$ cat src/rtl/intr_pkg.sv
// Shared widths, the "no source" encoding and the number-to-mask helper
// used by the interrupt controller and its priority encoders.
package intr_pkg;

   localparam int NUM_IRQ = 3;
   localparam int INTNO_W = 2;

   typedef logic [NUM_IRQ-1:0] irq_vec_t;
   typedef logic [INTNO_W-1:0] intno_t;

   localparam intno_t INT_NONE = 2'd0;

   // Source n (1..NUM_IRQ) lives in bit n-1; INT_NONE maps to an empty mask.
   function automatic irq_vec_t src_mask(input intno_t n);
      irq_vec_t v;
      v = '0;
      if (n != INT_NONE) v[n - 2'd1] = 1'b1;
      return v;
   endfunction

endpackage

$ cat src/rtl/intr_controller_if.sv
// Request/acknowledge bundle between interrupt sources, the controller and the CPU.
interface intr_controller_if;
   import intr_pkg::*;

   irq_vec_t irq;
   logic     intr_ack;
   intno_t   clrNo;
   intno_t   IntNo;
   logic     IntrRequest;
   irq_vec_t pending;
   irq_vec_t in_service;

   modport master (
      output irq, intr_ack, clrNo,
      input  IntNo, IntrRequest, pending, in_service
   );

   modport slave (
      input  irq, intr_ack, clrNo,
      output IntNo, IntrRequest, pending, in_service
   );
endinterface

$ cat src/rtl/intr_prio_enc.sv
// Fixed-priority encoder: highest set bit of a source vector as a source
// number (source 3 highest), INT_NONE when the vector is empty.
module intr_prio_enc
   import intr_pkg::*;
(
   input  irq_vec_t i_vec,
   output intno_t   o_num
);

   // NOTE: the default first keeps every path assigned, so no latch is inferred.
   always_comb begin
      o_num = INT_NONE;
      if      (i_vec[2]) o_num = 2'd3;
      else if (i_vec[1]) o_num = 2'd2;
      else if (i_vec[0]) o_num = 2'd1;
   end

endmodule

$ cat src/rtl/intr_controller.sv
// Nesting interrupt controller: edge-latched pending requests, fixed priority,
// a registered CPU request with ack, and in-service tracking cleared by clrNo.
module intr_controller
   import intr_pkg::*;
(
   input logic               clk,
   input logic               rst,
   intr_controller_if.slave  bus
);

   irq_vec_t r_irq_prev;
   irq_vec_t r_pending;
   irq_vec_t r_in_service;
   logic     r_intr_request;
   intno_t   r_int_no;

   irq_vec_t w_rise;
   logic     w_ack;
   irq_vec_t w_ack_mask;
   irq_vec_t w_clr_mask;
   intno_t   w_win;
   intno_t   w_cur_level;
   logic     w_eligible;

   intr_prio_enc u_win_enc (
      .i_vec (r_pending),
      .o_num (w_win)
   );

   intr_prio_enc u_level_enc (
      .i_vec (r_in_service),
      .o_num (w_cur_level)
   );

   assign w_rise     = bus.irq & ~r_irq_prev;
   assign w_ack      = bus.intr_ack & r_intr_request;
   assign w_ack_mask = w_ack ? src_mask(r_int_no) : '0;
   assign w_clr_mask = src_mask(bus.clrNo);
   assign w_eligible = (w_win > w_cur_level);

   // NOTE: non-blocking assignments so every register sees pre-edge values.
   always_ff @(posedge clk) begin
      if (rst) begin
         r_irq_prev     <= bus.irq;
         r_pending      <= '0;
         r_in_service   <= '0;
         r_intr_request <= 1'b0;
         r_int_no       <= INT_NONE;
      end else begin
         r_irq_prev   <= bus.irq;
         // A fresh edge on the acked source re-arms it; an ack beats a clear.
         r_pending    <= (r_pending & ~w_ack_mask) | w_rise;
         r_in_service <= (r_in_service & ~w_clr_mask) | w_ack_mask;
         if (w_ack) begin
            r_intr_request <= 1'b0;
            r_int_no       <= INT_NONE;
         end else begin
            r_intr_request <= w_eligible;
            r_int_no       <= w_eligible ? w_win : INT_NONE;
         end
      end
   end

   assign bus.IntNo       = r_int_no;
   assign bus.IntrRequest = r_intr_request;
   assign bus.pending     = r_pending;
   assign bus.in_service  = r_in_service;

endmodule

$ cat src/flat_wrapper.sv
// flat-port wrapper written by rule: the top's interface ports become plain ports
module intr_controller_flat import intr_pkg::*;
  (clk, rst, bus_irq, bus_intr_ack, bus_clrNo, bus_IntNo, bus_IntrRequest, bus_pending, bus_in_service);
  intr_controller_if bus_i ();
  input logic clk;
  input logic rst;
  input wire logic [$bits(bus_i.irq)-1:0] bus_irq;
  input wire logic [$bits(bus_i.intr_ack)-1:0] bus_intr_ack;
  input wire logic [$bits(bus_i.clrNo)-1:0] bus_clrNo;
  output wire logic [$bits(bus_i.IntNo)-1:0] bus_IntNo;
  output wire logic [$bits(bus_i.IntrRequest)-1:0] bus_IntrRequest;
  output wire logic [$bits(bus_i.pending)-1:0] bus_pending;
  output wire logic [$bits(bus_i.in_service)-1:0] bus_in_service;
  assign bus_i.irq = bus_irq;
  assign bus_i.intr_ack = bus_intr_ack;
  assign bus_i.clrNo = bus_clrNo;
  assign bus_IntNo = bus_i.IntNo;
  assign bus_IntrRequest = bus_i.IntrRequest;
  assign bus_pending = bus_i.pending;
  assign bus_in_service = bus_i.in_service;
  intr_controller u_core (.clk(clk), .rst(rst), .bus(bus_i));
endmodule
$ cat config.mk
export PLATFORM = ihp-sg13g2
export DESIGN_NAME = intr_controller_flat
export DESIGN_NICKNAME = d
export VERILOG_FILES = /design/src/rtl/intr_pkg.sv /design/src/rtl/intr_controller_if.sv /design/src/rtl/intr_prio_enc.sv /design/src/rtl/intr_controller.sv /design/src/flat_wrapper.sv
export SDC_FILE = /design/constraint.sdc
export NUM_CORES = 1
export LEC_CHECK = 0
export CAP_MARGIN = 15
export CORE_AREA = 18 18 81 84
export DETAILED_ROUTE_END_ITERATION = 7
export DIE_AREA = 0 0 99 102
export DONT_BUFFER_PORTS = 1
export SLEW_MARGIN = 20
export SYNTH_ARGS = -nofsm -noshare
export SYNTH_HDL_FRONTEND = slang
export SYNTH_SLANG_ARGS = --single-unit
$ cat constraint.sdc
create_clock -name clk -period 1.05 [get_ports clk]
set_input_delay 0.105 -clock clk [delete_from_list [all_inputs] [get_ports clk]]
set_output_delay 0.105 -clock clk [all_outputs]
set_load 0.01 [all_outputs]
$ cat ihp-sg13g2_excerpts/config.mk
# Excerpt of ihp-sg13g2/config.mk
# A value set with ?= is a default, which the design's own settings replace.
export DONT_USE_CELLS += \
sg13g2_lgcp_1 \
sg13g2_sighold \
sg13g2_slgcp_1 \
sg13g2_dfrbp_2
export IO_PLACER_V ?= Metal2
export IO_PLACER_H ?= Metal3
export MIN_ROUTING_LAYER    ?= Metal2
export MAX_ROUTING_LAYER    ?= Metal5
$ cat ihp-sg13g2_excerpts/tech.lef
# Excerpt of ihp-sg13g2/lef/sg13g2_tech.lef
LAYER Metal2
  TYPE ROUTING ;
  DIRECTION VERTICAL ;
  PITCH 0.48 ;
  WIDTH 0.20 ;
END Metal2
LAYER Metal3
  TYPE ROUTING ;
  DIRECTION HORIZONTAL ;
  PITCH 0.42 ;
  WIDTH 0.20 ;
END Metal3
LAYER Metal4
  TYPE ROUTING ;
  DIRECTION VERTICAL ;
  PITCH 0.48 ;
  WIDTH 0.20 ;
END Metal4
LAYER Metal5
  TYPE ROUTING ;
  DIRECTION HORIZONTAL ;
  PITCH 0.42 ;
  WIDTH 0.20 ;
END Metal5
# Excerpt of ihp-sg13g2/lef/sg13g2_stdcell.lef
SITE CoreSite
  CLASS CORE ;
  SIZE 0.48 BY 3.78 ;
END CoreSite
$ cat ihp-sg13g2_excerpts/setRC.tcl
# Excerpt of ihp-sg13g2/setRC.tcl
# kohm/um and pF/um, for estimates until the routed wires are extracted.
set_layer_rc -layer Metal2 -resistance 2.53519E-03 -capacitance 1.69121E-04
set_layer_rc -layer Metal3 -resistance 1.54329E-03 -capacitance 1.82832E-04
set_layer_rc -layer Metal4 -resistance 6.31424E-04 -capacitance 1.66454E-04
set_layer_rc -layer Metal5 -resistance 6.84051E-04 -capacitance 8.57431E-05
set_wire_rc -signal -resistance 2.07259E-03 -capacitance 1.73072E-04
set_wire_rc -clock -resistance 2.48603E-03 -capacitance 1.44812E-04
$ cat ihp-sg13g2_excerpts/cells.lib
/* An excerpt, not the whole library; the values are those that the flow read. Cells: for some kinds
   of gate, the type with the most instances after synthesis (run 1). Some cells of the worst setup
   path after synthesis (run 1) are included. Some of that path's arcs have their delay table, with
   only the index points near the path's slews and loads. Of an arc's conditions, only those that
   set its delay on the path are kept. Further tables are examples, with their first few index
   points only. Everything else is left out. */
/* ihp-sg13g2/lib/sg13g2_stdcell_typ_1p20V_25C.lib */
library (sg13g2_stdcell_typ_1p20V_25C) {
  delay_model : table_lookup;
  capacitive_load_unit (1,pf);
  leakage_power_unit : "1pW";
  time_unit : "1ns";
  voltage_unit : "1V";
  nom_temperature : 25;
  nom_voltage : 1.2;
  operating_conditions (sg13g2_stdcell_typ_1p20V_25C) {
    process : 1;
    temperature : 25;
    voltage : 1.2;
  }
  power_lut_template (POWER_7x7ds1) {
    variable_1 : input_transition_time;
    variable_2 : total_output_net_capacitance;
  }
  lu_table_template (TIMING_DELAY_7x7ds1) {
    variable_1 : input_net_transition;
    variable_2 : total_output_net_capacitance;
  }
  power_lut_template (passive_POWER_7x1ds1) {
    variable_1 : input_transition_time;
  }
  cell (sg13g2_a21oi_1) {
    area : 9.072;
    cell_leakage_power : 114.477;
    pin (Y) {
      direction : "output";
      function : "!((A1*A2)+B1)";
      max_capacitance : 0.3;
      internal_power () {
        related_pin : "B1";
        rise_power (POWER_7x7ds1) {
          index_1 ("0.0186, 0.0966");
          index_2 ("0.001, 0.0234, 0.039");
          values ( \
            "0.00220478, 0.00264468, 0.0026041", \
            "0.00214634, 0.00240001, 0.00244723" \
          );
        }
      }
    }
    pin (A1) {
      direction : "input";
      capacitance : 0.00301392;
      rise_capacitance : 0.00298592;
      fall_capacitance : 0.00304192;
    }
    pin (A2) {
      direction : "input";
      capacitance : 0.00304949;
      rise_capacitance : 0.00309582;
      fall_capacitance : 0.00300316;
    }
    pin (B1) {
      direction : "input";
      capacitance : 0.00287829;
      rise_capacitance : 0.0029488;
      fall_capacitance : 0.00280779;
    }
  }
  cell (sg13g2_a22oi_1) {
    area : 10.8486;
    pin (Y) {
      direction : "output";
      function : "!((A1*A2)+(B1*B2))";
      max_capacitance : 0.3;
      timing () {
        related_pin : "B1";
        timing_sense : negative_unate;
        timing_type : combinational;
        when : "(A1 * !A2)";
        cell_rise (TIMING_DELAY_7x7ds1) {
          index_1 ("0.0966, 0.174");
          index_2 ("0.001, 0.0234, 0.039");
          values ( \
            "0.0875936, 0.225227, 0.315707", \
            "0.108453, 0.259634, 0.350844" \
          );
        }
      }
    }
    pin (A1) {
      direction : "input";
      capacitance : 0.00310361;
      rise_capacitance : 0.00308057;
      fall_capacitance : 0.00312665;
    }
    pin (A2) {
      direction : "input";
      capacitance : 0.00309569;
      rise_capacitance : 0.00314706;
      fall_capacitance : 0.00304433;
    }
    pin (B1) {
      direction : "input";
      capacitance : 0.00303787;
      rise_capacitance : 0.00317505;
      fall_capacitance : 0.0029007;
    }
    pin (B2) {
      direction : "input";
      capacitance : 0.00301539;
      rise_capacitance : 0.00307879;
      fall_capacitance : 0.002952;
    }
  }
  cell (sg13g2_dfrbpq_1) {
    area : 48.9888;
    cell_leakage_power : 510.516;
    pin (Q) {
      direction : "output";
      function : "IQ";
      max_capacitance : 0.3;
      timing () {
        related_pin : "CLK";
        timing_sense : non_unate;
        timing_type : rising_edge;
        cell_rise (TIMING_DELAY_7x7ds1) {
          index_1 ("0.0186, 0.0966");
          index_2 ("0.001, 0.0234, 0.039");
          values ( \
            "0.156312, 0.221556, 0.264872", \
            "0.193883, 0.259702, 0.303134" \
          );
        }
      }
    }
    pin (CLK) {
      direction : "input";
      capacitance : 0.00276968;
      rise_capacitance : 0.00296935;
      fall_capacitance : 0.00253673;
      internal_power () {
        rise_power (passive_POWER_7x1ds1) {
          index_1 ("0.0186, 0.0966, 0.174");
          values ( \
            "0.0110468, 0.0106605, 0.0106869" \
          );
        }
      }
    }
    pin (D) {
      direction : "input";
      capacitance : 0.00141962;
      rise_capacitance : 0.00140953;
      fall_capacitance : 0.00142972;
    }
    pin (RESET_B) {
      direction : "input";
      capacitance : 0.00508666;
      rise_capacitance : 0.00509659;
      fall_capacitance : 0.00507838;
    }
    ff (IQ,IQN) {
      clear : "RESET_B'";
      clocked_on : "CLK";
      next_state : "D";
    }
  }
  cell (sg13g2_nand2b_1) {
    area : 9.072;
    cell_leakage_power : 128.618;
    pin (Y) {
      direction : "output";
      function : "!(!A_N*B)";
      max_capacitance : 0.3;
    }
    pin (A_N) {
      direction : "input";
      capacitance : 0.00224218;
      rise_capacitance : 0.0022721;
      fall_capacitance : 0.00221226;
    }
    pin (B) {
      direction : "input";
      capacitance : 0.00302537;
      rise_capacitance : 0.00314371;
      fall_capacitance : 0.00290704;
    }
  }
  cell (sg13g2_nand4_1) {
    area : 10.8864;
    pin (Y) {
      direction : "output";
      function : "!(A*B*C*D)";
      max_capacitance : 0.3;
      timing () {
        related_pin : "D";
        timing_sense : negative_unate;
        timing_type : combinational;
        cell_fall (TIMING_DELAY_7x7ds1) {
          index_1 ("0.0186, 0.0966, 0.174");
          index_2 ("0.001, 0.0234, 0.039");
          values ( \
            "0.0829563, 0.26089, 0.383439", \
            "0.108794, 0.289985, 0.412895", \
            "0.1265, 0.313436, 0.436884" \
          );
        }
      }
    }
    pin (A) {
      direction : "input";
      capacitance : 0.00287103;
      rise_capacitance : 0.00290247;
      fall_capacitance : 0.00283958;
    }
    pin (B) {
      direction : "input";
      capacitance : 0.00301034;
      rise_capacitance : 0.00310698;
      fall_capacitance : 0.00291369;
    }
    pin (C) {
      direction : "input";
      capacitance : 0.00302907;
      rise_capacitance : 0.00313842;
      fall_capacitance : 0.00291972;
    }
    pin (D) {
      direction : "input";
      capacitance : 0.00299934;
      rise_capacitance : 0.00312127;
      fall_capacitance : 0.00287742;
    }
  }
  cell (sg13g2_nor2_1) {
    area : 7.2576;
    pin (Y) {
      direction : "output";
      function : "!(A+B)";
      max_capacitance : 0.3;
      timing () {
        related_pin : "B";
        timing_sense : negative_unate;
        timing_type : combinational;
        cell_fall (TIMING_DELAY_7x7ds1) {
          index_1 ("0.0186, 0.0966");
          index_2 ("0.001, 0.0234, 0.039");
          values ( \
            "0.0219387, 0.0737406, 0.108211", \
            "0.0431965, 0.119781, 0.157191" \
          );
        }
      }
    }
    pin (A) {
      direction : "input";
      capacitance : 0.00304068;
      rise_capacitance : 0.00301218;
      fall_capacitance : 0.00306918;
    }
    pin (B) {
      direction : "input";
      capacitance : 0.00291906;
      rise_capacitance : 0.00299277;
      fall_capacitance : 0.00284534;
    }
  }
  cell (sg13g2_o21ai_1) {
    area : 9.072;
    cell_leakage_power : 126.64;
    pin (Y) {
      direction : "output";
      function : "!((A1+A2)*B1)";
      max_capacitance : 0.3;
    }
    pin (A1) {
      direction : "input";
      capacitance : 0.00337155;
      rise_capacitance : 0.00346418;
      fall_capacitance : 0.00327892;
    }
    pin (A2) {
      direction : "input";
      capacitance : 0.0033406;
      rise_capacitance : 0.00352754;
      fall_capacitance : 0.00315366;
    }
    pin (B1) {
      direction : "input";
      capacitance : 0.00320963;
      rise_capacitance : 0.00329962;
      fall_capacitance : 0.00311964;
    }
  }
}
### Cells and area after synthesis (run 1), for the excerpt's cell types

Instances and area
* dfrbpq_1: number 12, area 587.9 um2
* a21oi_1: number 6, area 54.4 um2
* o21ai_1: number 6, area 54.4 um2
* nand2b_1: number 5, area 45.4 um2
* nor2_1: number 4, area 29.0 um2
* nand4_1: number 1, area 10.9 um2
* a22oi_1: number 1, area 10.8 um2
* other types (6): number 11, area 81.6 um2
* total: number 46, area 874.5 um2

### Worst setup path after synthesis (run 1), arc by arc

OpenSTA, ideal clock, no wires.

* path kind: reg2reg
* launch clock arrival: 0.0000 ns

Arcs
* dfrbpq_1: timing arc CLK to Q, edge in and out rise to rise, input slew 0.0000 ns, load capacitance 0.0193 pF, cell delay 0.2006 ns, arrival at the output 0.2006 ns
* nand4_1: timing arc D to Y, edge in and out rise to fall, input slew 0.0875 ns, load capacitance 0.0059 pF, cell delay 0.1457 ns, arrival at the output 0.3463 ns
* a22oi_1: timing arc B1 to Y, edge in and out fall to rise, input slew 0.1118 ns, load capacitance 0.0030 pF, cell delay 0.1042 ns, arrival at the output 0.4504 ns
* nor2_1: timing arc B to Y, edge in and out rise to fall, input slew 0.0788 ns, load capacitance 0.0014 pF, cell delay 0.0397 ns, arrival at the output 0.4901 ns

* arrival time: 0.4901 ns
* required time: 0.9307 ns
* slack: 0.4406 ns

==> results.toml, run 1 <==
[cts]
cts.clk_slew.worst_paths_ns = 0.07
cts_tree = "done"
cts.sinks = 12
root_buffer = "buf_2"
clock_latency_ns = 0.17
postCtsSetupBuffers = 0
cts_buffers = 3
clk_path_buf_depth = 2
cts_resized = 0
cts-htree-levels = 1

[critical_path]
path_buf_inv = 0
crit_fanout = 4
worstSetupPathType = "reg -> reg"
critPathLaunch = "u_core.bus.IntrRequest$_SDFF_PP0_"
cp_top_family = "flip-flops"
crit_chain = "nand4_1, a22oi_1, nor2_1"
endpoint_kind = "flip-flop"
rr_startpoint = "u_core.bus.IntrRequest$_SDFF_PP0_"
cp_data_required_time_ns = 1.11
cpMaxStageDelayCell = "dfrbpq_1"
slowest_delay_ns = 0.26
critPathLaunchType = "flip-flop"
arrival_ns = 0.81

[detailed_routing]
vias_per_cell = 5.20
drt_pre_antenna_iters = 3
metal4WireLength_um = 5
ant_nets = 0
metal2Wirelength_um = 930
dr.max_layer_used = "Metal4"
drt_wl_total_mm = 1.68
vias = 333
wl_per_cell_um = 26.3
first_iter_violations = 85
drc_errors = 0
wl_metal3_um = 745

[timing]
fin_skew_ns = 0.000390
setup_viol = 0
setup_slack_ns = 0.300
max_freq_ghz = 1.33
tightest_slew_ns = 0.157
period_share = 0.714
slew_headroom = 0.937
hold_ws_ns = 0.0448
hold_viol_final = 0
drv_fanout = 0
rsz0062_at_grt = "false"
slew_viol_final = 0
finalSetupTns_ns = 0
fin_crit_ns = 0.750

[logic_synthesis]
yosys_warnings = 1
avgSynthCellArea_um2 = 19.0
yosysSeqAreaShare = 0.672
synth.area.mux_share = 0
synthSimpleGateAreaFrac = 0.158
synth-xor-area-share = 0
synth.distinct_cells = 13
synth_area_um2 = 875
synth_compound_area_frac = 0.137
synth_comb_area_leader = "simple AND/OR/NAND/NOR gates"
ys_seq_elements = 12
synthCells = 46

[global_route]
overflow = 0
grt_first_pass_wirelength_mm = 2.66
antenna_found_initial = 0
grt_max_degree = 7
grt_pass1_vias = 368
grtUsageTotal = 0.0264

[finish]
stdcell_count = 64
final_area_um2 = 1050
drive_above_1_share = 0.0469
mostFrequentLayoutCells = "dfrbpq_1, tiehi, o21ai_1, a21oi_1, nand2b_1"
fillCellCount = 293
syn2layout_area_growth_pct = 19.7
diodes = 0
finalNetCount = 74

[die]
taps = 0
io-pin-count = 17
core-area_um2 = 4010
rows = 17
start_util = 0.218
die_area_um2 = 10100
chipHeight_um = 102
dieWidth_um = 99

[min_path]
hold_start = "bus_irq[1]"
min_path_type = "in -> reg"

[placed_design]
place.gp.congestion = 0.457
detailedPlacementHpwl_mm = 1.34
dp_cells = 57
post-place-ws_ns = 0.301
portBuffers = 0
place_area_um2 = 954

[pwr]
ir_worst_vdd_uv = 2470
p_per_area_nw_per_um2 = 807
leakagePower_nw = 185

[run_status]
status = "finished, final reports clean"

[flow_run]
max_cap_viol_count = 0
-- through the flow --
| stage | utilization | power, mW |
|---|---|---|
| global route | 0.261 | 0.872 |
| floorplan | - | 0.684 |
| finish | 0.261 | 0.844 |
| global placement | 0.238 | 0.694 |
| detailed placement | 0.238 | 0.695 |
| CTS | 0.261 | 0.851 |
-- report_power, final --
group	total, mW	internal [mW]	switching [mW]
Clock	0.150	0.0573	0.0926
Sequential	0.654	0.636	0.0181
Combinational	0.0405	0.0201	0.0204
Total	0.844	0.713	0.131
-- cells in the mapped netlist --
master,n,area (um2)
a21oi_1,6,54.4
a22oi_1,1,10.8
dfrbpq_1,12,588
inv_1,4,21.8
nand2_1,1,7.26
nand2b_1,5,45.4
nand3_1,2,18.1
nand4_1,1,10.9
nor2_1,4,29.0
nor2b_1,1,9.07
o21ai_1,6,54.4
or2_1,2,18.1
tiehi,1,7.26
-- worst register-to-register path, stage by stage (launching register included) --
cell and delay, ns:
dfrbpq_1 0.26, nand4_1 0.19, a22oi_1 0.13, nor2_1 0.05
-- worst paths after layout --
path	end	slack [ns]	cells past startpoint
max reg2reg	u_core.bus.pending[2]$_SDFF_PP0_	0.30	3
min reg2reg	u_core.bus.pending[1]$_SDFF_PP0_	0.33	2
min	u_core.bus.pending[1]$_SDFF_PP0_	0.04	2
max	u_core.bus.pending[2]$_SDFF_PP0_	0.30	3
-- logic make-up (layout without fill, tap and decap cells) --
| kind of cell | after synthesis | count (layout) |
|---|---|---|
| DFF | 12 | 12 |
| AOI/OAI and AO/OA | 13 | 13 |
| buffers and inverters | 4 | 11 |
| other | 1 | 12 |
| and+or+nand+nor | 16 | 16 |
-- state kept, by name, summed over array words and instances, names as in the netlist --
| name | count |
|---|---|
| u_core.r_irq_prev | 3 |
| u_core.bus.IntNo | 2 |
| u_core.bus.IntrRequest | 1 |
| u_core.bus.pending | 3 |
| u_core.bus.in_service | 3 |
-- area by class of cell --
cell class | count | area, um2 | share of cell area
clock buffer | 3 | 27.2 | 0.0260
sequential | 12 | 588 | 0.562
inverter | 4 | 21.8 | 0.0208
timing repair buffer | 4 | 65.3 | 0.0624
tie | 12 | 87.1 | 0.0832
multi-input combinational | 29 | 258 | 0.246
-- per-layer routing --
metal   vias to the layer above  global-route usage
Metal1                      188                   -
Metal4                        0                   0
Metal2                      143              0.0658
Metal3                        2              0.0420
Metal5                        -                   0
-- repair_timing --
action,in CTS,in global routing
setup endpoints to repair,0,0
hold buffers,4,0
endpoints found under the hold margin,9,0
No activity file was read; power rests on OpenSTA's default activity.
==> inputs of run 2 (changes only) <==
--- a/config.mk
+++ b/config.mk
@@ -5,6 +5,7 @@
 export SDC_FILE = /design/constraint.sdc
 export NUM_CORES = 1
 export LEC_CHECK = 0
+export ABC_AREA = 1
 export CAP_MARGIN = 15
 export CORE_AREA = 18 18 81 84
 export DETAILED_ROUTE_END_ITERATION = 7
==> constraint.sdc (replaced) <==
create_clock -name clk -period 0.8 [get_ports clk]
set_input_delay 0.08 -clock clk [delete_from_list [all_inputs] [get_ports clk]]
set_output_delay 0.08 -clock clk [all_outputs]
set_load 0.01 [all_outputs]
==> run 2 against run 1 <==
  * Synthesized cell count up 11%
  * Count of clock-buffer cells in the layout unchanged
  * Flip-flop and latch count unchanged
  * Non-clock buffer count up 4
  * Design area up 5.0%
  * Sequential share of layout area down 2.5 points
  * Sequential power up 29%
  * Via count up 5.4%
  * Core utilization up 1.3 points
  * Critical path depth up 1
  * Global-route usage down 0.15 points
  * First-iteration DRC count down 74%
  * Critical endpoint unchanged
==> results.toml, run 2 <==
[global_route]
use_metal2 = 0.0508
grt_max_degree = 7
antenna_found_initial = 0
grt_use_metal3 = 0.0487
overflow = 0
grt_first_pass_wirelength_mm = 2.61
grtUsageTotal = 0.0249
busiest_layer = "Metal2"
grt_pass1_vias = 402
grtUsagemetal4 = 0

[critical_path]
worstSetupPathType = "reg -> reg"
r2r-end = "u_core.bus.pending[2]$_SDFF_PP0_"
reg2reg_slack_ns = 0.11
crit_fanout = 3
endpoint_kind = "flip-flop"
rr_startpoint = "u_core.bus.IntNo[1]$_SDFF_PP0_"
cp_data_required_time_ns = 0.85
critPathLaunchType = "flip-flop"
worst-r2r-cell-count = 4
arrival_ns = 0.73

[cts]
clk_path_buf_depth = 2
clock_latency_ns = 0.16
cts.clk_slew.worst_paths_ns = 0.06
root_buffer = "buf_2"
cts-htree-levels = 1
cts.sinks = 12
cts_tree = "done"
cts_buffers = 3

[logic_synthesis]
synth_top_area_share = 0.656
synthSimpleGateAreaFrac = 0.176
yosysSeqAreaShare = 0.656
synth_compound_area_frac = 0.111
yosys_most_used_dff = "dfrbpq_1"
avgSynthCellArea_um2 = 17.6
synth.area.mux_share = 0
synth_top_cells_by_count = "dfrbpq_1, inv_1, a21oi_1"
yosysTopAreaCell = "dfrbpq_1"
synth.distinct_cells = 12
ys_seq_elements = 12
synth_comb_area_leader = "simple AND/OR/NAND/NOR gates"
synthTopCellsByArea = "dfrbpq_1, a21oi_1, nand2b_1, inv_1, nand2_1"
yosys_warnings = 1
synth_area_um2 = 896
synth.most_common_cell = "dfrbpq_1"
synthCells = 51
synth-xor-area-share = 0

[timing]
hold_viol_final = 0
finalSetupTns_ns = 0
tightest_slew_ns = 0.130
drv_fanout = 0
fin_skew_ns = 0.000260
slew_headroom = 0.948
max_freq_ghz = 1.46
rsz0062_at_grt = "false"
fin_crit_ns = 0.686
hold_ws_ns = 0.0275
slew_viol_final = 0
setup_viol = 0
period_share = 0.857

[placed_design]
place.gp.congestion = 0.469
portBuffers = 0
detailedPlacementHpwl_mm = 1.31

[finish]
drive_above_1_share = 0.0822
multi_input_area_um2 = 258
syn2layout_area_growth_pct = 22.7
ff_latch_area_um2 = 590
mostFrequentLayoutCells = "tiehi, dfrbpq_1, inv_1"
final_common_cell = "tiehi"
diodes = 0
fillCellCount = 273
finalNetCount = 83

[die]
chipHeight_um = 102
dieWidth_um = 99
taps = 0
rows = 17
die_area_um2 = 10100
core-area_um2 = 4010
start_util = 0.224
io-pin-count = 17

[detailed_routing]
vias_per_cell = 4.81
first_iter_violations = 22
vias = 351
ant_nets = 0
drt_pre_antenna_iters = 2
wl_per_cell_um = 21.6
drc_errors = 0
drt_wl_total_mm = 1.58

[min_path]
holdPathEnd = "u_core.bus.pending[0]$_SDFF_PP0_"
min_path_type = "in -> reg"
hold_start = "bus_irq[0]"
hold-path-cell-count = 2

[run_status]
status = "finished, final reports clean"

[pwr]
leakagePower_nw = 185
ir_worst_vdd_uv = 4930
p_per_area_nw_per_um2 = 997

[flow_run]
max_cap_viol_count = 0
[run 2: changes by cell type after synthesis, sizes merged]
cell and delta:
nor2 +1, nand2 +6, o21ai -2, nand3 -1, or2 -2, a21oi +1, nand4 -1, inv +4
a22oi -1
[run 2: how the worst max path moves through the flow]
| stage | from | endpoint | slack (ns) | cells after the start |
|---|---|---|---|---|
| after CTS | u_core.bus.IntrRequest$_SDFF_PP0_ | u_core.bus.pending[2]$_SDFF_PP0_ | 0.09 | 5 |
| final | u_core.bus.IntNo[1]$_SDFF_PP0_ | u_core.bus.pending[2]$_SDFF_PP0_ | 0.11 | 4 |
| after floorplan | u_core.bus.pending[0]$_SDFF_PP0_ | u_core.bus.IntNo[0]$_SDFF_PP0_ | 0.18 | 4 |
| after global placement | u_core.bus.IntrRequest$_SDFF_PP0_ | u_core.bus.pending[1]$_SDFF_PP0_ | 0.11 | 5 |
| after detailed placement | u_core.bus.IntrRequest$_SDFF_PP0_ | u_core.bus.pending[2]$_SDFF_PP0_ | 0.11 | 5 |
| after global routing | u_core.bus.IntNo[0]$_SDFF_PP0_ | u_core.bus.pending[0]$_SDFF_PP0_ | 0.01 | 5 |
[run 2: area by class of cell]
class,count,share of cell area
Sequential cell,12,0.536
Multi-Input combinational cell,30,0.234
Timing Repair Buffer,8,0.0858
Tie cell,12,0.0792
Inverter,8,0.0396
Clock buffer,3,0.0248
[run 2: logic make-up after synthesis]
logic type / Yosys count
and+or+nand+nor: 19
buffers and inverters: 8
other: 1
DFF: 12
AOI/OAI and AO/OA: 11
[run 2: critical path, cell delays in order, from the launching register on]
cell      delay [ns]
dfrbpq_1        0.23
nor2b_1         0.14
nand2_1         0.09
nand2_1         0.05
a21oi_1         0.06
[run 2: report_power, final]
part,internal [mW],switching [mW]
combinational,0.0298,0.0336
clock,0.0750,0.112
sequential,0.834,0.0123
total,0.939,0.157
[run 2: metal layers]
layer / share of wire / wire (um)
Metal2: 0.48 / 762
Metal4: 0.0019 / 3
Metal3: 0.51 / 812
Metal5: 0 / 0
[run 2: timing repair]
| item | CTS | global route |
|---|---|---|
| setup endpoints to repair | 0 | 3 |
| resized for setup | 0 | 1 |
| endpoints found under the hold margin | 9 | 0 |
| hold buffers | 4 | 0 |
| setup buffers | 0 | 0 |
[run 2: metrics by stage]
step                total power [mW]   util  cells  instance area, um2  setup slack [ns]
finish                          1.10  0.274     73                1100             0.114
global route                    1.14  0.274     73                1100            0.0135
CTS                             1.11  0.274     73                1100            0.0881
detailed placement             0.910  0.251     66                1010             0.107
global placement               0.909  0.251     66                1010             0.114
floorplan                      0.894      -     62                 976             0.185
==> inputs of run 3 (changes only) <==
==> constraint.sdc (replaced) <==
create_clock -name clk -period 0.8 [get_ports clk]
set_input_delay 0.04 -clock clk [delete_from_list [all_inputs] [get_ports clk]]
set_output_delay 0.04 -clock clk [all_outputs]
set_load 0.01 [all_outputs]
==> run 3 against run 2 <==
  * Final cell count unchanged
  * Core utilization unchanged
  * Combinational power up 2%
  * Sequential share of layout area unchanged
  * Clock power about the same
  * Count of clock-buffer cells in the layout unchanged
  * Power up 0.13%
  * Highest routed layer unchanged
==> results.toml, run 3 (synthesized netlist as in run 2, its figures left out) <==
[finish]
mostFrequentLayoutCells = "tiehi, dfrbpq_1, inv_1"
final_common_cell = "tiehi"
fillCellCount = 273
finalNetCount = 83
fin_util = 0.274
drive_above_1_share = 0.0822
diodes = 0
syn2layout_area_growth_pct = 22.7
ff_latch_area_um2 = 590
multi_input_area_um2 = 258

[placed_design]
post-place-ws_ns = 0.107
detailedPlacementHpwl_mm = 1.31
place.gp.congestion = 0.469
portBuffers = 0

[timing]
period_share = 0.858
slew_viol_final = 0
fin_skew_ns = 0.000433
setup_slack_ns = 0.114
max_freq_ghz = 1.46
slew_headroom = 0.948
finalSetupTns_ns = 0
fin_crit_ns = 0.686
drv_fanout = 0
hold_viol_final = 0
rsz0062_at_grt = "false"
tightest_slew_ns = 0.130
setup_viol = 0

[critical_path]
endpoint_kind = "flip-flop"
cpMaxStageDelayCell = "dfrbpq_1"
critPathLaunchType = "flip-flop"
crit_fanout = 3
arrival_ns = 0.73
worst-r2r-cell-count = 4
reg2reg_slack_ns = 0.11
cp_data_required_time_ns = 0.85
crit_chain = "nor2b_1, nand2_1, nand2_1, a21oi_1"
slowest_delay_ns = 0.23
crit_top_cell = "nand2_1"
worstSetupPathType = "reg -> reg"

[cts]
clk_path_buf_depth = 2
cts.clk_slew.worst_paths_ns = 0.06
cts-htree-levels = 1
cts_tree = "done"
root_buffer = "buf_2"
cts.sinks = 12
cts_buffers = 3
clock_latency_ns = 0.16

[global_route]
antenna_found_initial = 0
grtUsageTotal = 0.0246
grt_max_degree = 7
grt_first_pass_wirelength_mm = 2.59
grt_pass1_vias = 404
overflow = 0

[pwr]
leakagePower_nw = 185
ir_worst_vdd_uv = 4940
finalPower_mw = 1.10
p_per_area_nw_per_um2 = 998

[detailed_routing]
wl_per_cell_um = 21.4
first_iter_violations = 23
drt_pre_antenna_iters = 2
ant_nets = 0
drt_wl_total_mm = 1.56
vias = 354
drc_errors = 0
vias_per_cell = 4.85

[die]
dieWidth_um = 99
chipHeight_um = 102
die_area_um2 = 10100
io-pin-count = 17
taps = 0
core-area_um2 = 4010
start_util = 0.224
rows = 17

[min_path]
hold-path-cell-count = 2
min_path_type = "in -> reg"

[flow_run]
max_cap_viol_count = 0

[run_status]
status = "finished, final reports clean"
-- run 3: critical path, delay by kind of cell, from the launching register on --
family | cells | cell delay [ns]
AND/OR/NAND/NOR | 3 | 0.28
flip-flops | 1 | 0.23
AO/OA/AOI/OAI | 1 | 0.06
-- run 3: area by class of cell --
type	count	area share
clock buffers	3	0.0248
tie cells	12	0.0792
multi-input cells	30	0.234
repair buffers	8	0.0858
inverters	8	0.0396
flip-flops and latches	12	0.536
-- run 3: what timing repair did --
action | in CTS | in global routing
gates resized for setup | 0 | 1
hold buffers | 4 | 0
hold endpoints to repair | 9 | 0
setup buffers | 0 | 0
endpoints found under the setup margin | 0 | 3
-- run 3: layer usage --
metal	wire [um]	track usage
Metal2	756	0.0508
Metal5	0	0
Metal3	803	0.0476
Metal4	3	0
-- run 3: metrics by stage --
step                      instances  instance area [um2]  hold WS [ns]
after CTS                        73                 1100        0.0411
after floorplan                  62                  976        0.0722
final                            73                 1100        0.0502
after global routing             73                 1100        0.0511
after detailed placement         66                 1010        0.0727
after global placement           66                 1010        0.0727
-- run 3: final timing paths --
| check | start | end |
|---|---|---|
| worst max register to register | u_core.bus.IntNo[1]$_SDFF_PP0_ | u_core.bus.pending[2]$_SDFF_PP0_ |
| worst max-delay path | u_core.bus.IntNo[1]$_SDFF_PP0_ | u_core.bus.pending[2]$_SDFF_PP0_ |
| worst min-delay path | bus_clrNo[1] | u_core.bus.in_service[0]$_SDFF_PP0_ |
| worst min register to register | u_core.r_irq_prev[0]$_DFF_P_ | u_core.bus.pending[0]$_SDFF_PP0_ |
-- run 3: power by group --
group	total [mW]	switching, mW	internal, mW
Clock	0.187	0.112	0.0750
Combinational	0.0647	0.0349	0.0298
Sequential	0.846	0.0123	0.834
